### src/rtl/frame_rr_scheduler.sv
// Round-robin frame scheduler: grants one channel FIFO holding >= FRAME_LEN words, drains one whole frame.
// Latency: rdreq in cycle t -> out_valid at t+2 at the earliest; 1 word/clk sustained while out_ready = 1.
// Backpressure: reads are credited against a 2-entry skid; rdreq drops as soon as skid + in-flight would overflow.
module frame_rr_scheduler #(
   parameter int NCH       = 4,
   parameter int DW        = 64,
   parameter int UW        = 13,
   parameter int FRAME_LEN = 128
) (
   input  logic                   rdclk,
   input  logic                   rst_n,
   input  logic [NCH*UW-1:0]      rdusedw,
   input  logic [NCH*DW-1:0]      q,
   output logic [NCH-1:0]         rdreq,
   input  logic                   out_ready,
   output logic                   out_valid,
   output logic [DW-1:0]          out_data,
   output logic [$clog2(NCH)-1:0] out_ch,
   output logic                   out_sof,
   output logic                   out_eof,
   output logic                   busy
);
   localparam int CHW = $clog2(NCH);
   localparam int CW  = $clog2(FRAME_LEN + 1);

   typedef enum logic [1:0] {IDLE, BURST, DRAIN} state_t;

   // One skid entry: word plus its channel tag and frame markers.
   typedef struct packed {
      logic [DW-1:0]  dat;
      logic [CHW-1:0] ch;
      logic           sof;
      logic           eof;
   } ent_t;

   state_t         state_q, state_d;
   logic [CHW-1:0] grant_q, grant_d;
   logic [CHW-1:0] rr_ptr_q, rr_ptr_d;
   logic [CW-1:0]  issue_cnt_q, issue_cnt_d;
   logic           infl_q, infl_d;
   logic           infl_sof_q, infl_sof_d;
   logic           infl_eof_q, infl_eof_d;
   ent_t           skid_q [2];
   ent_t           skid_d [2];
   logic           wr_ptr_q, wr_ptr_d;
   logic           rd_ptr_q, rd_ptr_d;
   logic [1:0]     occ_q, occ_d;

   logic           found;
   logic [CHW-1:0] pick;
   logic [1:0]     fill;
   logic           credit_ok;
   logic           push;
   logic           pop;
   ent_t           head;

   assign head      = skid_q[rd_ptr_q];
   assign out_valid = (occ_q != 2'd0);
   assign out_data  = head.dat;
   assign out_ch    = head.ch;
   assign out_sof   = head.sof;
   assign out_eof   = head.eof;
   assign busy      = (state_q != IDLE);
   assign pop       = out_valid && out_ready;
   assign push      = infl_q;

   // A read may issue only if the skid can hold every word already owed to it.
   assign fill      = occ_q + {1'b0, infl_q};
   assign credit_ok = (fill < 2'd2) || ((fill == 2'd2) && pop);

   // Round-robin search starting just after the last served channel.
   always_comb begin
      found = 1'b0;
      pick  = rr_ptr_q;
      for (int k = 1; k <= NCH; k++) begin
         if (!found && (rdusedw[((int'(rr_ptr_q) + k) % NCH)*UW +: UW] >= UW'(FRAME_LEN))) begin
            found = 1'b1;
            pick  = CHW'((int'(rr_ptr_q) + k) % NCH);
         end
      end
   end

   // Frame FSM: grant in IDLE, issue FRAME_LEN reads in BURST, wait for EOF acceptance in DRAIN.
   always_comb begin
      state_d     = state_q;
      grant_d     = grant_q;
      rr_ptr_d    = rr_ptr_q;
      issue_cnt_d = issue_cnt_q;
      rdreq       = '0;
      infl_d      = 1'b0;
      infl_sof_d  = 1'b0;
      infl_eof_d  = 1'b0;
      case (state_q)
         IDLE: begin
            if (found) begin
               grant_d     = pick;
               issue_cnt_d = '0;
               state_d     = BURST;
            end
         end
         BURST: begin
            if (credit_ok) begin
               rdreq[grant_q] = 1'b1;
               infl_d         = 1'b1;
               infl_sof_d     = (issue_cnt_q == '0);
               infl_eof_d     = (issue_cnt_q == CW'(FRAME_LEN - 1));
               issue_cnt_d    = issue_cnt_q + CW'(1);
               if (issue_cnt_q == CW'(FRAME_LEN - 1)) begin
                  state_d = DRAIN;
               end
            end
         end
         DRAIN: begin
            if (pop && head.eof) begin
               rr_ptr_d = grant_q;
               state_d  = IDLE;
            end
         end
         default: state_d = IDLE;
      endcase
   end

   // Skid: capture the word returned one cycle after rdreq, pop on handshake, both allowed together.
   always_comb begin
      skid_d   = skid_q;
      wr_ptr_d = wr_ptr_q;
      rd_ptr_d = rd_ptr_q;
      occ_d    = occ_q;
      if (push) begin
         skid_d[wr_ptr_q] = '{dat: q[grant_q*DW +: DW], ch: grant_q, sof: infl_sof_q, eof: infl_eof_q};
         wr_ptr_d         = ~wr_ptr_q;
      end
      if (pop) begin
         rd_ptr_d = ~rd_ptr_q;
      end
      case ({push, pop})
         2'b10:   occ_d = occ_q + 2'd1;
         2'b01:   occ_d = occ_q - 2'd1;
         default: occ_d = occ_q;
      endcase
   end

   // State registers; reset discards any partial frame and gives channel 0 first priority.
   always_ff @(posedge rdclk or negedge rst_n) begin
      if (!rst_n) begin
         state_q     <= IDLE;
         grant_q     <= '0;
         rr_ptr_q    <= CHW'(NCH - 1);
         issue_cnt_q <= '0;
         infl_q      <= 1'b0;
         infl_sof_q  <= 1'b0;
         infl_eof_q  <= 1'b0;
         skid_q      <= '{default: '0};
         wr_ptr_q    <= 1'b0;
         rd_ptr_q    <= 1'b0;
         occ_q       <= 2'd0;
      end else begin
         state_q     <= state_d;
         grant_q     <= grant_d;
         rr_ptr_q    <= rr_ptr_d;
         issue_cnt_q <= issue_cnt_d;
         infl_q      <= infl_d;
         infl_sof_q  <= infl_sof_d;
         infl_eof_q  <= infl_eof_d;
         skid_q      <= skid_d;
         wr_ptr_q    <= wr_ptr_d;
         rd_ptr_q    <= rd_ptr_d;
         occ_q       <= occ_d;
      end
   end

endmodule

### config.mk
export PLATFORM = ihp-sg13g2
export DESIGN_NAME = frame_rr_scheduler
export DESIGN_NICKNAME = d
export VERILOG_FILES = /design/src/rtl/frame_rr_scheduler.sv
export SDC_FILE = /design/constraint.sdc
export NUM_CORES = 1
export LEC_CHECK = 0
export ABC_AREA = 1
export BUFFER_PORTS_ARGS = -buffer_cell sg13g2_buf_2
export CAP_MARGIN = 10
export CORE_ASPECT_RATIO = 1.25
export CORE_UTILIZATION = 55
export CTS_BUF_LIST = sg13g2_buf_16
export DETAILED_ROUTE_END_ITERATION = 10
export GPL_TIMING_DRIVEN = 0
export PLACE_DENSITY = 0.95
export REMOVE_ABC_BUFFERS = 1
export SYNTH_ARGS = -nofsm -noshare
export SYNTH_HDL_FRONTEND = slang
export SYNTH_SLANG_ARGS = --single-unit
### constraint.sdc
create_clock -name rdclk -period 4.1 [get_ports rdclk]
set_input_delay 0.82 -clock rdclk [delete_from_list [all_inputs] [get_ports rdclk]]
set_output_delay 0.82 -clock rdclk [all_outputs]
set_load 0.005 [all_outputs]
==> impl_metrics.ini, run 1 <==
[logic_synthesis]
synth-seq-area-share = 0.4694
ys_top_cells_by_area = dfrbpq_1, nand2_1, mux2_1, a22oi_1, o21ai_1
avgSynthCellArea_um2 = 14.40
synth_cell_types = 28
ys_seq_elements = 157
synth_area_leader_cell = dfrbpq_1
yosysTopAreaCellShare = 0.4694
yosysWarnings = 1
netlist_area_um2 = 16390
synthCells = 1138

[routing]
wl_per_cell_um = 33.46
drt_iter0_markers = 1268
wl_um = 54100
drc_errors = 0
vias_per_cell = 6.706
wl_metal4_um = 6827
dr.pass1.iters = 5
ant_nets = 0
wl_metal3_um = 21720
via_count = 10840
metal2_length_um = 25460

[cts]
cts_root_buf = buf_16
clkTransAtPathRegs_ns = 0.02
hold_buffers = 0
cts_tree = done
htreeDepth = 5
clock_sinks = 157
cts_made_buffers = 49
clk_latency_ns = 0.30
cts-resized-gates = 0
cts_setup_buffers = 0
clk_path_buf_depth = 3

[timing]
fanout_violations = 1
fmax_mhz = 415.1
min_period_ns = 2.409
rsz0062_at_grt = no
finalCritPeriodShare = 0.5875
slew_headroom = 0.8812
finalHoldViolCount = 0
totalNegativeSetupSlack_ns = 0
slew_violations = 0
tightestPinTransition_ns = 0.2979
clock_skew_ns = 0.03207
finalSetupViolations = 0

[floorplanning]
num_io_pins = 385
die_w_um = 189.4
taps = 0
die_h_um = 228
start_util = 0.5628
placementRows = 50
core_um2 = 29120
die_area_um2 = 43180

[critical_path]
crit_required_ns = 3.28
start_kind = flip-flop
crit_fanout = 8
cp.arrival_ns = 1.59
critical_path_class = flip-flop to output port
cp-end-kind = output port

[grt]
grt_usage = 0.1633
grt_pass1_vias = 10140
grt_antenna_before_repair = 0
grt_pass1_wl_um = 79390
grt-ovfl-total = 0
grt_max_degree = 17

[power_and_ir_drop]
power_uw = 8026
power.leakage_uw = 0.6475
vdd_drop_max_v = 0.003029
powerDensity_nw_per_um2 = 360.4

[run_status]
outcome = finished, violations left
violations = fanout limit

[finish]
area_growth_pct = 35.86
nets = 1927
drive_gt1_frac = 0.2653
antennaDiodeCount = 0

[placed_design]
place.gp.congestion = 0.5798
dpl.hpwl_um = 38550
port_buffers = 362

[min_path]
holdCritPathClass = flip-flop to flip-flop

[flow_run]
max-cap-violations = 0
==> flip-flops by register name, summed over array words and instances (netlist names) <==
signal	cells
grant_q	2
infl_eof_q	1
infl_q	1
infl_sof_q	1
issue_cnt_q	8
occ_q	2
rd_ptr_q	1
rr_ptr_q	2
skid_q	136
state_q	2
wr_ptr_q	1
==> report_power, final <==
group / switching, uW / internal (uW)
Sequential: 222 / 3030
Clock: 649 / 1730
Combinational: 1380 / 1010
==> worst max-delay path, cell delays in order, from the launching register on <==
cell      delay, ns
dfrbpq_1       0.18
buf_1          0.14
buf_1          0.24
buf_1          0.22
buf_1          0.21
nand2_1        0.08
o21ai_1        0.08
buf_2          0.13
==> cell usage after synthesis <==
cell type / n
nand2_1: 262
dfrbpq_1: 157
inv_1: 106
nor2_1: 97
a22oi_1: 86
o21ai_1: 85
a21oi_1: 78
buf_1: 69
mux2_1: 68
nand3_1: 67
nand2_2: 9
nand2b_1: 8
nor3_1: 8
nor2_2: 5
nor2b_1: 5
buf_8: 4
xnor2_1: 4
inv_2: 3
nand4_1: 3
xor2_1: 3
buf_4: 2
nor4_1: 2
or2_1: 2
a21o_1: 1
and2_1: 1
buf_16: 1
nand3b_1: 1
nor3_2: 1
==> area by class of cell <==
class                      instances  area [um2]
inverter                         109       598.8
clock buffer                      49        2223
fill                            1102        6855
timing repair buffer             503        4307
clock inverter                     3       16.33
sequential                       157        7691
multi-input combinational        796        7430
==> stage by stage <==
step / instance area (um2) / cells / hold slack (ns) / util / worst slack (ns)
5_1_grt: 22270 / 1617 / 0.2430 / 0.7646 / 1.439
3_5_place_dp: 20030 / 1565 / 0.2743 / 0.6877 / 1.706
4_1_cts: 22270 / 1617 / 0.2842 / 0.7646 / 1.659
3_3_place_gp: 19000 / 1424 / 0.2764 / 0.6526 / 0.5312
6_report: 22270 / 1617 / 0.2870 / 0.7646 / 1.691
2_1_floorplan: 15720 / 1062 / 0.2637 / - / 1.520
==> path summary, 6_finish.rpt <==
kind	to	slack, ns	from	depth (start not counted)
max in group asynchronous	skid_q[107]	2.10	rst_n	6
max reg2reg	issue_cnt_q[1]	1.70	rr_ptr_q[0]	19
min in group asynchronous	skid_q[97]	1.05	rst_n	3
max	out_data[19]	1.69	rd_ptr_q	7
min	wr_ptr_q	0.29	wr_ptr_q	1
min reg2reg	wr_ptr_q	0.29	wr_ptr_q	1
==> cell families (layout without fill, tap and decap cells) <==
logic type,count (synthesis),in the layout,synth area share
and+or+nand+nor,471,471,0.2238
DFF,157,157,0.4694
buffers and inverters,185,664,0.07740
muxes,68,68,0.07529
xor gates and xnor gates,7,7,0.006201
AOI/OAI and AO/OA,250,250,0.1480
==> layout by cell type (no fill, tap or decap), drive strengths merged, types with 3 or more instances in the layout <==
| master | netlist | final |
|---|---|---|
| a21oi | 78 | 78 |
| a22oi | 86 | 86 |
| buf | 76 | 552 |
| dfrbpq | 157 | 157 |
| inv | 109 | 112 |
| mux2 | 68 | 68 |
| nand2 | 271 | 271 |
| nand2b | 8 | 8 |
| nand3 | 67 | 67 |
| nand4 | 3 | 3 |
| nor2 | 102 | 102 |
| nor2b | 5 | 5 |
| nor3 | 9 | 9 |
| o21ai | 85 | 85 |
| xnor2 | 4 | 4 |
| xor2 | 3 | 3 |
==> metal layers <==
metal	vias to the layer above	GRT usage	share of wire
Metal1	4875	-	-
Metal2	5017	0.4197	0.47
Metal3	933	0.2281	0.40
Metal4	18	0.03184	0.13
Metal5	-	0	0.0018
No activity file was read; power rests on OpenSTA's default activity.
==> inputs of run 2 (changes only) <==
--- a/config.mk
+++ b/config.mk
@@ -9,11 +9,11 @@
 export BUFFER_PORTS_ARGS = -buffer_cell sg13g2_buf_2
 export CAP_MARGIN = 10
 export CORE_ASPECT_RATIO = 1.25
-export CORE_UTILIZATION = 55
+export CORE_UTILIZATION = 46
 export CTS_BUF_LIST = sg13g2_buf_16
 export DETAILED_ROUTE_END_ITERATION = 10
 export GPL_TIMING_DRIVEN = 0
-export PLACE_DENSITY = 0.95
+export PLACE_DENSITY = 0.89
 export REMOVE_ABC_BUFFERS = 1
 export SYNTH_ARGS = -nofsm -noshare
 export SYNTH_HDL_FRONTEND = slang
==> constraint.sdc (replaced) <==
create_clock -name rdclk -period 2 [get_ports rdclk]
set_input_delay 0.4 -clock rdclk [delete_from_list [all_inputs] [get_ports rdclk]]
set_output_delay 0.4 -clock rdclk [all_outputs]
set_load 0.005 [all_outputs]
==> run 2 against run 1 <==
The flow still finishes with violations (fanout limit). Global-route usage down 3.8 points. Clock skew down 0.021 ns. Die area up 16%. Via count down 8.7%.
==> impl_metrics.ini, run 2 (synthesis gave the netlist of run 1 again) <==
[critical_path]
startpoint = grant_q[0]
cp.arrival_ns = 2.04
crit_fanout = 8
reg2reg_from = grant_q[0]
start_kind = flip-flop
critical_path_class = flip-flop to flip-flop
r2r_setup_slack_ns = 0.12
crit_required_ns = 2.16
r2r-end = skid_q[93]
worstRegToRegCells = 10
cp-end-kind = flip-flop

[min_path]
holdCritPathClass = flip-flop to flip-flop
hold_depth = 1
min_to = wr_ptr_q
min-delay-start = wr_ptr_q

[cts]
cts_tree = done
cts_made_buffers = 49
clk_path_buf_depth = 3
clkTransAtPathRegs_ns = 0.02
cts_root_buf = buf_16
hold_buffers = 0
clk_latency_ns = 0.29
htreeDepth = 5
clock_sinks = 157
cts_setup_buffers = 0

[routing]
dr.pass1.iters = 4
drt_iter0_markers = 699
wl_um = 48390
wl_per_cell_um = 29.87
vias_per_cell = 6.112
drc_errors = 0
via_count = 9902
ant_nets = 0

[finish]
largest_register_ffs = 136
final_cell_mix = buf_2, nand2_1, dfrbpq_1
area_growth_pct = 36.33
seq_area_um2 = 7691
mostFrequentLayoutCell = buf_2
nets = 1930
drive_gt1_frac = 0.2765
reg_top3 = skid_q x136, issue_cnt_q x8
antennaDiodeCount = 0
multiInputGateArea_um2 = 7441
n_fill_cell = 1701
largest-register = skid_q
fin_cells = 1620

[placed_design]
place_inst = 1568
port_buffers = 362
dpl.hpwl_um = 38530
post-place-ws_ns = -0.1414
place.gp.congestion = 0.5698

[floorplanning]
start_util = 0.4679
placementRows = 55
die_area_um2 = 50150
taps = 0
num_io_pins = 385
die_w_um = 203.8
core_um2 = 35030
die_h_um = 246.0

[power_and_ir_drop]
vdd_drop_max_v = 0.009649
switchingPower_uw = 4281
power.leakage_uw = 0.9816
pwr-share-comb = 0.291
seq_power_share = 0.410
power.internal_uw = 11850
p_sw_frac = 0.2654
power_uw = 16130
p_clk_frac = 0.299
powerDensity_nw_per_um2 = 722.0

[grt]
grt_antenna_before_repair = 0
global_route.usage.metal4 = 0.004830
grt_usage = 0.1249
grt_pass1_wl_um = 71700
grt_pass1_vias = 9497
grt-ovfl-total = 0
grt_busiest_layer = Metal2
metal3_usage = 0.1834
grt_max_degree = 17
grt.metal2_usage = 0.3274

[run_status]
violations = fanout limit
outcome = finished, violations left

[flow_run]
max-cap-violations = 0

[timing]
rsz0062_at_grt = no
fmax_mhz = 533.0
setup_slack_ns = 0.1240
finalCritPeriodShare = 0.9380
finalHoldViolCount = 0
fanout_violations = 1
clock_skew_ns = 0.01105
min_period_ns = 1.876
finalSetupViolations = 0
slew_headroom = 0.8771
tightestPinTransition_ns = 0.3081
slew_violations = 0
-- run 2: timing repair --
item / CTS / global route
hold endpoints to repair: 0 / 0
endpoints found under the setup margin: 30 / 32
resized for setup: 8 / 14
-- run 2: metal layers --
metal   wire length [um]  share of wire  vias to the layer above
Metal1                 -              -                     4888
Metal2             25520           0.53                     4581
Metal3             20390           0.42                      431
Metal4              2478          0.051                        2
Metal5                 4       0.000083                        -
-- run 2: how the worst max path moves through the flow --
stage | to | slack [ns] | cells after the start
final | skid_q[93] | 0.12 | 10
after floorplan | skid_q[68] | -0.48 | 2
after detailed placement | issue_cnt_q[2] | -0.14 | 18
after CTS | out_data[16] | 0.03 | 7
after global routing | issue_cnt_q[6] | 0.01 | 17
after global placement | skid_q[71] | -1.54 | 2
-- run 2: area by class of cell --
| type | count | area share |
|---|---|---|
| Inverter | 109 | 0.02680 |
| Multi-Input combinational cell | 796 | 0.3330 |
| Sequential cell | 157 | 0.3442 |
| Clock buffer | 49 | 0.09947 |
| Clock inverter | 3 | 0.0007308 |
| Timing Repair Buffer | 506 | 0.1958 |
-- run 2: power by group through the flow --
stage / logic, uW / clock network [uW] / registers (uW)
finish: 4690 / 4830 / 6620
global route: 5140 / 4990 / 6700
CTS: 4660 / 4840 / 6620
detailed placement: 4550 / 0 / 6640
global placement: 3930 / 0 / 6700
floorplan: 2720 / 0 / 6640
-- run 2: critical path: stages, from the launching register on --
cell and delay [ns]:
dfrbpq_1 0.25, inv_1 0.10, nor2_2 0.18, buf_2 0.21, buf_1 0.24, buf_2 0.21, buf_1 0.20, a22oi_1 0.12
nand3_1 0.12, nor2_1 0.06, a21oi_1 0.07
-- run 2: through the flow --
step / hold WS [ns] / area [um2] / util / TNS (ns)
2_1_floorplan: 0.2637 / 15720 / - / -40.46
3_3_place_gp: 0.2766 / 19000 / 0.5426 / -309.36
3_5_place_dp: 0.2832 / 20050 / 0.5724 / -1.758
4_1_cts: 0.2895 / 22310 / 0.6368 / 0
5_1_grt: 0.2610 / 22340 / 0.6379 / 0
6_report: 0.2857 / 22340 / 0.6379 / 0
==> inputs of run 3 (changes only) <==
--- a/config.mk
+++ b/config.mk
@@ -5,7 +5,7 @@
 export SDC_FILE = /design/constraint.sdc
 export NUM_CORES = 1
 export LEC_CHECK = 0
-export ABC_AREA = 1
+export ABC_AREA = 0
 export BUFFER_PORTS_ARGS = -buffer_cell sg13g2_buf_2
 export CAP_MARGIN = 10
 export CORE_ASPECT_RATIO = 1.25
@@ -13,7 +13,7 @@
 export CTS_BUF_LIST = sg13g2_buf_16
 export DETAILED_ROUTE_END_ITERATION = 10
 export GPL_TIMING_DRIVEN = 0
-export PLACE_DENSITY = 0.89
+export PLACE_DENSITY = 0.9
 export REMOVE_ABC_BUFFERS = 1
 export SYNTH_ARGS = -nofsm -noshare
 export SYNTH_HDL_FRONTEND = slang
==> run 3 against run 2 <==
The flow still finishes with violations (fanout limit). Sequential share of layout area up 1.6 points. Sequential cell count unchanged. Maximum frequency grew 1.3%. Non-clock buffer count fell by 57. Final cell count is 35% lower. Synthesized area down 4.3%. Die area fell by 3.6%. Clock skew shrank 0.0026 ns. Setup slack better by 0.024 ns. Wire length fell by 17%.
==> impl_metrics.ini, run 3 <==
[power_and_ir_drop]
powerDensity_nw_per_um2 = 759.1
switchingPower_uw = 3624
seq_power_share = 0.417
power.leakage_uw = 0.9735
power.internal_uw = 12560
p_clk_frac = 0.297
pwr-share-comb = 0.286
p_sw_frac = 0.2239
vdd_drop_max_v = 0.009531

[routing]
wl_per_cell_um = 38.05
drc_errors = 0
wl_um = 40190
drt_iter0_markers = 353
vias_per_cell = 6.387
dr.pass1.iters = 4
via_count = 6745
ant_nets = 0

[finish]
final_cell_mix = buf_2, mux2_1, dfrbpq_1
antennaDiodeCount = 0
largest_register_ffs = 136
mostFrequentLayoutCell = buf_2
area_growth_pct = 35.89
nets = 1366
largest-register = skid_q
drive_gt1_frac = 0.3968
utilization = 0.6345
reg_top3 = skid_q x136, issue_cnt_q x8
fin_cells = 1056

[floorplanning]
num_io_pins = 385
die_h_um = 241.5
placementRows = 54
die_w_um = 200.2
core_um2 = 33610
die_area_um2 = 48350
start_util = 0.4670
taps = 0

[timing]
slew_headroom = 0.8278
slew_violations = 0
finalCritPeriodShare = 0.9261
finalSetupViolations = 0
fmax_mhz = 539.9
tightestPinTransition_ns = 0.4318
finalHoldViolCount = 0
clock_skew_ns = 0.008458
fanout_violations = 1
setup_slack_ns = 0.1478
min_period_ns = 1.852
rsz0062_at_grt = no

[critical_path]
reg2reg_from = grant_q[1]
slowest_stage = mux2_1
startpoint = infl_q
worstRegToRegCells = 5
cp.arrival_ns = 1.45
cpMostUsedCell = buf_2
cp_cell_sequence = buf_1 > mux2_1 > a221oi_1 > buf_2 > inv_1 > nor3_1 > buf_2
r2r-end = skid_q[48]
cp_slowest_stage_delay_ns = 0.23
cp-endpoint = rdreq[0]
r2r_setup_slack_ns = 0.18
crit_fanout = 8
critical_path_class = flip-flop to output port
cp-end-kind = output port
start_kind = flip-flop
crit_required_ns = 1.60

[run_status]
violations = fanout limit
outcome = finished, violations left

[cts]
clk_latency_ns = 0.29
cts_tree = done
clock_sinks = 157
clk_path_buf_depth = 3
cts_root_buf = buf_16
clkTransAtPathRegs_ns = 0.02
htreeDepth = 5
cts_made_buffers = 49

[logic_synthesis]
ys_seq_elements = 157
yosysWarnings = 1
synthTopCellsByCount = mux2_1, dfrbpq_1, mux4_1, buf_1, nor2_1
synth_ff_type = dfrbpq_1
synth_cell_types = 35
yosysTopAreaCellShare = 0.4901
synthCells = 610
ys_top_cells_by_area = dfrbpq_1, mux2_1, mux4_1, buf_1, buf_2
synth_most_common_cell = mux2_1
synth-seq-area-share = 0.4901
netlist_area_um2 = 15690
avgSynthCellArea_um2 = 25.73
synth_area_leader_cell = dfrbpq_1

[grt]
grt_max_degree = 17
grt-ovfl-total = 0
grt_pass1_wl_um = 58210
grt_pass1_vias = 7357
grt_antenna_before_repair = 0
grt_usage = 0.1074

[min_path]
hold_depth = 1
holdCritPathClass = flip-flop to flip-flop

[placed_design]
post-place-ws_ns = 0.09704
port_buffers = 356
dpl.hpwl_um = 32930
place.gp.congestion = 0.6047
place_inst = 1002

[flow_run]
max-cap-violations = 0
-- run 3: per-stage QoR --
| stage | hold WS (ns) | area (um2) | total power [uW] | setup TNS (ns) |
|---|---|---|---|---|
| final | 0.2928 | 21320 | 16190 | 0 |
| after global routing | 0.3006 | 21320 | 16810 | 0 |
| after CTS | 0.2909 | 21320 | 16260 | 0 |
| after detailed placement | 0.2848 | 19060 | 11390 | 0 |
| after global placement | 0.2750 | 18400 | 11350 | -368.20 |
| after floorplan | 0.2626 | 15170 | 10060 | -116.12 |
-- run 3: worst min-delay path by stage --
stage	startpoint	end	slack [ns]
after floorplan	skid_q[3]	skid_q[3]	0.26
after CTS	wr_ptr_q	wr_ptr_q	0.29
after detailed placement	wr_ptr_q	wr_ptr_q	0.28
after global placement	skid_q[3]	skid_q[3]	0.27
after global routing	wr_ptr_q	wr_ptr_q	0.30
final	wr_ptr_q	wr_ptr_q	0.29
-- run 3: layout make-up --
class	count	area, um2
inverters	11	59.88
flip-flops and latches	157	7691
clock inverters	3	16.33
fillers	1515	12280
clock buffers	49	2223
repair buffers	449	3915
multi-input cells	387	7419
-- run 3: timing repair --
action | 4_1_cts | 5_1_grt
gates resized for setup | 2 | 3
cloned | 0 | 0
pin swaps | 1 | 0
hold buffers | 0 | 0
setup buffers | 2 | 0
endpoints found under the setup margin | 10 | 12
endpoints found under the hold margin | 0 | 0
-- run 3: routing by layer --
metal | vias up | routed length, um | track usage
Metal2 | 3173 | 21830 | 0.2715
Metal4 | 0 | 1157 | 0.002164
Metal3 | 166 | 17200 | 0.1658
Metal1 | 3406 | - | -
Metal5 | - | 0 | 0
-- run 3: logic make-up after synthesis --
family,after synthesis,synth area share
simple gates,76,0.04740
flops,157,0.4901
mux,275,0.3995
xor+xnor,3,0.002775
compound gates,33,0.02312
buf+inv,66,0.03711
-- run 3: worst max-delay path, delay by kind of cell (launching register included) --
family / cells / cell delay, ns
buffers and inverters: 4 / 0.49
multiplexers: 1 / 0.23
flip-flops: 1 / 0.18
AO/OA/AOI/OAI: 1 / 0.16
AND/OR/NAND/NOR: 1 / 0.12
-- run 3: power groups by stage --
stage	sequential [uW]	clock, uW	combinational [uW]
after global placement	6850	0	4500
after CTS	6750	4830	4670
after floorplan	6710	0	3350
after detailed placement	6770	0	4620
final	6750	4810	4630
after global routing	6850	4980	4980
